**src/rtl/mem_stream_pkg.sv**
```systemverilog
// Shared types and constants for the memory stream reader.
package mem_stream_pkg;

    typedef enum logic [1:0] {
        IDLE  = 2'd0,
        FETCH = 2'd1,
        DRAIN = 2'd2,
        DONE  = 2'd3
    } state_t;

    localparam logic [31:0] ADDR_STRIDE = 32'd4;
    localparam int unsigned BYTE_W      = 8;
    localparam int unsigned CSUM_W      = 16;

endpackage

```
**src/rtl/byte_fifo.sv**
```systemverilog
// Small byte FIFO: registered storage, head entry read out directly,
// pointer + occupancy count. DEPTH must be a power of two, >= 2.
module byte_fifo
    import mem_stream_pkg::*;
#(
    parameter  int unsigned DEPTH = 4,
    localparam int unsigned AW    = $clog2(DEPTH)
) (
    input  logic              clk,
    input  logic              rst,
    input  logic              i_push,
    input  logic              i_pop,
    input  logic [BYTE_W-1:0] i_data,
    output logic [BYTE_W-1:0] o_data,
    output logic              o_full,
    output logic              o_empty,
    output logic [AW:0]       o_count
);

    logic [BYTE_W-1:0] r_mem [DEPTH];
    logic [AW-1:0]     r_wr;
    logic [AW-1:0]     r_rd;
    logic [AW:0]       r_cnt;
    logic              w_push;
    logic              w_pop;

    assign w_push  = i_push & ~o_full;
    assign w_pop   = i_pop & ~o_empty;
    assign o_data  = r_mem[r_rd];
    assign o_full  = (r_cnt == (AW+1)'(DEPTH));
    assign o_empty = (r_cnt == '0);
    assign o_count = r_cnt;

    // Storage, pointers and occupancy; reset flushes and zeroes the head.
    always_ff @(posedge clk) begin
        if (rst) begin
            for (int i = 0; i < int'(DEPTH); i++) begin
                r_mem[i] <= '0;
            end
            r_wr  <= '0;
            r_rd  <= '0;
            r_cnt <= '0;
        end else begin
            if (w_push) begin
                r_mem[r_wr] <= i_data;
                r_wr        <= r_wr + AW'(1);
            end
            if (w_pop) begin
                r_rd <= r_rd + AW'(1);
            end
            case ({w_push, w_pop})
                2'b10:   r_cnt <= r_cnt + (AW+1)'(1);
                2'b01:   r_cnt <= r_cnt - (AW+1)'(1);
                default: r_cnt <= r_cnt;
            endcase
        end
    end

endmodule

```
**src/rtl/mem_stream_reader.sv**
```systemverilog
// Read sequencer for the byte data memory: walks COUNT word-aligned
// locations from a base address and streams the bytes out via a FIFO.
// Optional running checksum of popped bytes: define MEM_STREAM_CHECKSUM_EN.
module mem_stream_reader
    import mem_stream_pkg::*;
#(
    parameter int unsigned FIFO_DEPTH = 4,
    parameter int unsigned CNT_W      = 11
) (
    input  logic              clk,
    input  logic              rst,
    input  logic              start,
    input  logic [31:0]       base_addr,
    input  logic [CNT_W-1:0]  count,
    output logic              busy,
    output logic              done,
    output logic [31:0]       mem_a,
    output logic              mem_we,
    input  logic [BYTE_W-1:0] mem_rd,
    output logic              out_valid,
    input  logic              out_ready,
    output logic [BYTE_W-1:0] out_data,
    output logic [CSUM_W-1:0] checksum
);

    localparam int unsigned FAW = $clog2(FIFO_DEPTH);

    state_t             r_state;
    state_t             w_state_nxt;
    logic [31:0]        r_addr;
    logic [CNT_W-1:0]   r_rem;
    logic               r_busy;
    logic               r_done;
    logic               w_accept;
    logic               w_push;
    logic               w_pop;
    logic               w_full;
    logic               w_empty;
    logic [FAW:0]       w_fill;
    logic [BYTE_W-1:0]  w_head;

    assign mem_a     = r_addr;
    assign mem_we    = 1'b0;
    assign busy      = r_busy;
    assign done      = r_done;
    assign out_valid = ~w_empty;
    assign out_data  = w_head;
    assign w_pop     = ~w_empty & out_ready;

    byte_fifo #(
        .DEPTH (FIFO_DEPTH)
    ) u_fifo (
        .clk     (clk),
        .rst     (rst),
        .i_push  (w_push),
        .i_pop   (w_pop),
        .i_data  (mem_rd),
        .o_data  (w_head),
        .o_full  (w_full),
        .o_empty (w_empty),
        .o_count (w_fill)
    );

    // Next-state and per-cycle control; a full FIFO always stalls the fetch.
    always_comb begin
        w_state_nxt = r_state;
        w_accept    = 1'b0;
        w_push      = 1'b0;
        case (r_state)
            IDLE: begin
                if (start) begin
                    w_accept    = 1'b1;
                    w_state_nxt = (count != '0) ? FETCH : DONE;
                end
            end
            FETCH: begin
                if (!w_full) begin
                    w_push = 1'b1;
                    if (r_rem == CNT_W'(1)) begin
                        w_state_nxt = DRAIN;
                    end
                end
            end
            DRAIN: begin
                if (w_empty || ((w_fill == (FAW+1)'(1)) && w_pop)) begin
                    w_state_nxt = DONE;
                end
            end
            DONE: begin
                w_state_nxt = IDLE;
            end
            default: begin
                w_state_nxt = IDLE;
            end
        endcase
    end

    // State, address/length counters and registered status flags.
    always_ff @(posedge clk) begin
        if (rst) begin
            r_state <= IDLE;
            r_addr  <= '0;
            r_rem   <= '0;
            r_busy  <= 1'b0;
            r_done  <= 1'b0;
        end else begin
            r_state <= w_state_nxt;
            r_busy  <= (w_state_nxt == FETCH) || (w_state_nxt == DRAIN);
            r_done  <= (w_state_nxt == DONE);
            if (w_accept) begin
                r_addr <= base_addr;
                r_rem  <= count;
            end else if (w_push) begin
                r_addr <= r_addr + ADDR_STRIDE;
                r_rem  <= r_rem - CNT_W'(1);
            end
        end
    end

`ifdef MEM_STREAM_CHECKSUM_EN
    logic [CSUM_W-1:0] r_csum;

    // Running sum of bytes leaving the stream, cleared per transfer.
    always_ff @(posedge clk) begin
        if (rst) begin
            r_csum <= '0;
        end else if (w_accept) begin
            r_csum <= '0;
        end else if (w_pop) begin
            r_csum <= r_csum + CSUM_W'(w_head);
        end
    end

    assign checksum = r_csum;
`else
    assign checksum = '0;
`endif

endmodule

```
**config.mk**
```make
export PLATFORM = ihp-sg13g2
export DESIGN_NAME = mem_stream_reader
export DESIGN_NICKNAME = d
export VERILOG_FILES = /design/src/rtl/mem_stream_pkg.sv /design/src/rtl/byte_fifo.sv /design/src/rtl/mem_stream_reader.sv
export SDC_FILE = /design/constraint.sdc
export NUM_CORES = 1
export LEC_CHECK = 0
export ABC_AREA = 1
export BUFFER_PORTS_ARGS = -buffer_cell sg13g2_buf_1
export CORE_MARGIN = 20
export CORE_UTILIZATION = 55
export CTS_CLUSTER_SIZE = 7
export DETAILED_ROUTE_END_ITERATION = 16
export PLACE_DENSITY_LB_ADDON = 0.08
export SLEW_MARGIN = 20
export SYNTH_ARGS = -nofsm -noshare
export SYNTH_HDL_FRONTEND = slang
export SYNTH_SLANG_ARGS = --single-unit
export TNS_END_PERCENT = 100
```
**constraint.sdc**
```tcl
create_clock -name clk -period 3.85 [get_ports clk]
set_input_delay 0.385 -clock clk [delete_from_list [all_inputs] [get_ports clk]]
set_output_delay 0.385 -clock clk [all_outputs]
set_load 0.05 [all_outputs]
```
## Yosys cells after proc, flatten, opt, wreduce, memory -nomap -nowiden

Memories as Yosys holds them, arrays and structs flattened. A register that Yosys moved wholly into a read port is not among the register bits.
Cells that the tools add are included.

| operators by class | value |
|---|---|
| reduce and logical (&&, ||, !) cells | 9 |
| multiplexer cells | 25 |
| eq/ne operators | 11 |
| bitwise gates (word level) | 5 |
| $add $sub $neg | 6 |

Operator list:

| cell | count |
|---|---|
| 32-bit two-way mux | 2 |
| 32-bit by 3-bit adder with 32-bit output (second input constant) | 1 |
| 11-bit two-way mux | 2 |
| 2-bit two-way mux | 8 |
| 11-bit by 1-bit == test with 1-bit output (second input constant) | 1 |
| 11-bit nonzero test | 1 |
| 11-bit by 1-bit subtractor with 11-bit output (second input constant) | 1 |
| 2-bit == test (second input constant) | 5 |
| 1-bit two-way mux | 10 |
| 8-bit two-way mux | 1 |
| 2-bit one-hot mux with 4 select lines | 1 |
| 8-bit OR reduction | 1 |
| 2-bit by 1-bit == test with 1-bit output (second input constant) | 3 |
| 3-bit one-hot mux with 2 select lines | 1 |
| 2-bit by 1-bit adder with 2-bit output (second input constant) | 2 |
| 2-bit nonzero test | 2 |
| 3-bit by 1-bit adder with 3-bit output (second input constant) | 1 |
| 1-bit AND | 3 |
| 3-bit by 1-bit == test with 1-bit output (second input constant) | 1 |
| 3-bit == test (second input constant) | 1 |
| 3-bit logical NOT | 1 |
| 3-bit by 1-bit subtractor with 3-bit output (second input constant) | 1 |
| 2-bit logical NOT | 1 |
| 1-bit logical OR | 2 |
| other kinds (2) | 3 |

| storage, ports and cells | value |
|---|---|
| register bits after elaboration | 54 |
| RAM bits | 32 |
| memories kept | 1 |
| output and inout port bits | 60 |

Memories:

| name | words | bits a word | rd ports | clocked after memory_dff | wr ports | RTL line | RTL |
|---|---|---|---|---|---|---|---|
| u_fifo.r_mem | 4 | 8 | 1 | 1 | 4 | byte_fifo.sv:20 | `logic [BYTE_W-1:0] r_mem [DEPTH];` |

## Logic depth before layout (Yosys ltp)

| depth | value |
|---|---|
| word-level depth | 9 |
| mapped depth | 17 |

## Cells and area by module

Synthesis repeated with hierarchy kept, for this count alone.

| unflattened totals | value |
|---|---|
| cell total of the unflattened synthesis | 626 |
| area, all modules | 8,833.2 um^2 |

Modules (own cells, without submodules):

| module | area each (um^2) | cells an instance | sequential area each (um^2) | instances |
|---|---|---|---|---|
| mem_stream_reader | 5,088.6 | 370 | 2,302.5 | 1 |
| byte_fifo | 3,744.6 | 256 | 2,008.5 | 1 |

## Least setup slack after synthesis

Ideal clock, no wire load.

| timing | value |
|---|---|
| path type | register to register |
| start | register r_addr[3], in the netlist mem_a[3] |
| end | register r_addr[31], in the netlist mem_a[31] |
| slack | 1.414 ns |
| path buffers | 0 |
| clock period less this slack | 2.436 ns |
| required time | 3.724 ns |
| cell stages (with the launch flop) | 18 |
| data arrival time | 2.310 ns |
| path through | dfrbpq_1 nand2_2 nor3_2 nand4_1 nor3_2 nand4_1 nor3_2 nand4_1 nor3_2 nand3_1 nor3_2 nand3_1 nor3_2 nand2_2 nand2_1 nand3_1 nand2_1 a21oi_2 |

| on the way | value |
|---|---|
| cells in the longest elaborated chain, start to end | 3 |

Ends and longest elaborated chain:

| element | RTL line | RTL |
|---|---|---|
| start, declared | mem_stream_reader.sv:30 | `logic [31:0] r_addr;` |
| start signal, assigned | mem_stream_reader.sv:111 | `r_addr <= base_addr;` |
| start signal, assigned | mem_stream_reader.sv:114 | `r_addr <= r_addr + ADDR_STRIDE;` |
| 32-bit by 3-bit adder with 32-bit output | mem_stream_reader.sv:114 |  |
| 32-bit two-way mux | mem_stream_reader.sv:113 | `end else if (w_push) begin` |
| 32-bit two-way mux | mem_stream_reader.sv:110 | `if (w_accept) begin` |

No other way between the ends. The select of a mux whose other input is x is not followed.
A chain may end at the register's enable or synchronous reset.

## Worst setup path after layout

Ends and elaborated chain as after synthesis.

==> results.tsv <==
metric	value	unit
outcome	finished with violations	
violations	max-fanout violations	
grt_pass1_wl	27600	um
layout_common_cells	130 x buf_1, 92 x inv_1, 88 x dfrbpq_1, 88 x tiehi, 79 x nand2_1	
drt_iter0_markers	252	
grt_util_all_layers	0.0883	
grt_pass1_vias	4424	
pwr-share-clk	0.231	
root_buffer	buf_4	
gp_congestion	0.527	
vias_per_cell	5.41	
cts_setup_buffers	0	
timing.critical_path.fanout_max	5	
min_path_cells	3	
critPathLaunchType	register	
finalHoldViolations	0	
syn-cell-area	8620	um^2
fin_tns_setup	0	ns
routed-via-count	4366	
switching_power	0.608	mW
period_minus_slack	2.62	ns
reg2reg_to	mem_a[31]$_SDFFE_PP0P_	
top_layer	Metal4	
layout_commonest_cell	buf_1	
num_io_pins	115	
postRouteAntennaNets	0	
slew_headroom	0.802	
tap-cell-count	0	
drc	0	
rrSetupSlack	1.23	ns
worst_slew_pin_slew	0.496	ns
final_max_slew_viol_count	0	
ys_ff_latch	88	
cts_hold_buf	0	
die_area	27300	um^2
path_clk_slew	0.03	ns
drv_cap	0	
coreArea	15100	um^2
yosysUniqueCellTypes	32	
max_freq	382	MHz
p_per_area	232	nW/um^2
dr.pass1.iters	4	
comb_power_share	0.188	
power.internal	1.79	mW
die_width	165	um
h-tree-depth	4	
hold_end	u_fifo.r_mem[0][2]$_SDFFCE_PN0P_	
drv_fanout	1	
wl	17500	um
fin_skew	0.00537	ns
area_growth	20.2	%
r2r_start	mem_a[3]$_SDFFE_PP0P_	
grt_max_degree	17	
cts.path.max_buffers	2	
hpwl	14300	um
total_leakage_power	337	nW
syn_area_per_cell	14.5	um^2
numClockSinks	88	
row_count	32	
end_kind	register	
clk_latency	0.33	ns
initial_utilization	0.571	
num-fill-cells	761	
rsz0062_at_grt	no	
grt_antenna_before_repair	0	
power_switching_share	0.253	
drive_gt1_frac	0.0322	
wl_metal4	486	um
wire_per_inst	21.7	um
r2r_cells	17	
cts_tree	done	
fin_hold_ws	0.236	ns
worstPathRequired	4.06	ns
ys_warn_count	1	
timing.final.crit_share	0.680	
netlist_instances	593	
critPathKind	register to register	
nNetsFinal	856	
hp-start	mem_rd[2]	
ctsResizeCount	0	
sequentialPowerShare	0.582	
cp.arrival	2.83	ns
numCtsBuffers	17	
setup_viol	0	
fp.dieH	165	um
n_antenna_cell	0	
grt_remaining_overflow	0	
port_buffers	97	
wl_metal2	9240	um
vdd_drop_max	5730	uV
hold_class	input pin to register	
yosysSeqAreaShare	0.500	
wl_metal3	7800	um
==> registers in the layout, summed over array words and instances (netlist names), named ones only <==
name and cells:
r_state 2, u_fifo.r_rd 2, busy 1, u_fifo.r_mem 32, u_fifo.o_count 3, done 1
r_rem 11, u_fifo.r_wr 2, mem_a 32
==> cells in the mapped netlist <==
cell type / count / area (um^2)
and3_1: 1 / 12.7
tiehi: 1 / 7.26
nand2_2: 2 / 21.8
buf_4: 3 / 43.5
dlygate4sd2_1: 1 / 14.5
dfrbpq_1: 88 / 4310
o21ai_1: 61 / 553
nand2b_1: 7 / 63.5
and2_1: 4 / 36.3
nand2_1: 79 / 573
nor3_1: 10 / 90.7
tielo: 1 / 7.26
nor2b_1: 5 / 45.4
xor2_1: 1 / 14.5
nor3_2: 6 / 98.0
buf_2: 1 / 9.07
a22oi_1: 36 / 391
nor2_1: 48 / 348
a21o_1: 2 / 25.4
inv_1: 84 / 457
mux2_1: 8 / 145
or4_1: 1 / 14.5
xnor2_1: 3 / 43.5
a221oi_1: 7 / 102
a21oi_2: 1 / 14.5
nand4_1: 4 / 43.5
buf_1: 37 / 269
buf_8: 2 / 47.2
nand3b_1: 2 / 25.4
nor4_1: 3 / 32.7
a21oi_1: 58 / 526
nand3_1: 26 / 236
==> cells by family after synthesis <==
group,after synthesis,synth area share
flip-flops,88,0.500
AO/OA/AOI/OAI,165,0.187
multiplexers,8,0.0168
buffers and inverters,128,0.0974
XOR/XNOR,4,0.00673
AND/OR/NAND/NOR,198,0.190
other,2,0.00168
==> power groups by stage <==
stage	Clock (mW)	Sequential, mW	Combinational [mW]
floorplan	0	1.45	0.293
global placement	0	1.41	0.440
detailed placement	0	1.41	0.449
CTS	0.567	1.40	0.450
global route	0.600	1.40	0.499
finish	0.554	1.40	0.451
==> layout make-up <==
cell class              count  area [um^2]  share of cell area
flip-flops and latches     88         4310               0.416
clock inverters             8         43.5             0.00420
inverters                  84          457              0.0441
tie cells                 105          762              0.0735
clock buffers              17          392              0.0378
multi-input cells         375         3460               0.334
repair buffers            130          943              0.0910
==> worst max-delay path: stages, from the launching register on <==
cell      delay, ns
dfrbpq_1       0.21
nand2_2        0.10
nor3_2         0.10
nand4_1        0.23
nor3_2         0.13
nand4_1        0.25
nor3_2         0.13
nand4_1        0.21
nor3_2         0.14
nand3_1        0.19
nor3_2         0.13
nand3_1        0.21
nor3_2         0.16
nand2_2        0.08
nand2_1        0.05
nand3_1        0.07
nand2_1        0.06
a21oi_2        0.05
==> worst max path at each step <==
stage	from	to	slack (ns)	cells past startpoint
CTS	mem_a[3]$_SDFFE_PP0P_	mem_a[31]$_SDFFE_PP0P_	1.24	17
floorplan	mem_a[3]$_SDFFE_PP0P_	mem_a[31]$_SDFFE_PP0P_	1.41	17
global placement	mem_a[3]$_SDFFE_PP0P_	mem_a[31]$_SDFFE_PP0P_	1.38	17
detailed placement	mem_a[3]$_SDFFE_PP0P_	mem_a[31]$_SDFFE_PP0P_	1.25	17
global route	mem_a[2]$_SDFFE_PP0P_	mem_a[31]$_SDFFE_PP0P_	0.93	16
finish	mem_a[3]$_SDFFE_PP0P_	mem_a[31]$_SDFFE_PP0P_	1.23	17
==> metal layers <==
metal,track usage,up-vias
Metal5,0,-
Metal4,0,0
Metal3,0.142,77
Metal2,0.220,1933
Metal1,-,2356
==> per-stage QoR <==
step | power (mW) | setup slack (ns) | instance area, um^2 | cells | util
after floorplan | 1.74 | 1.41 | 9370 | 696 | -
after global placement | 1.85 | 1.38 | 9930 | 782 | 0.658
after detailed placement | 1.86 | 1.25 | 9930 | 782 | 0.658
after CTS | 2.41 | 1.24 | 10400 | 807 | 0.687
after global routing | 2.50 | 0.926 | 10400 | 807 | 0.687
final | 2.40 | 1.23 | 10400 | 807 | 0.687
Power figures use the tool's default switching activity.
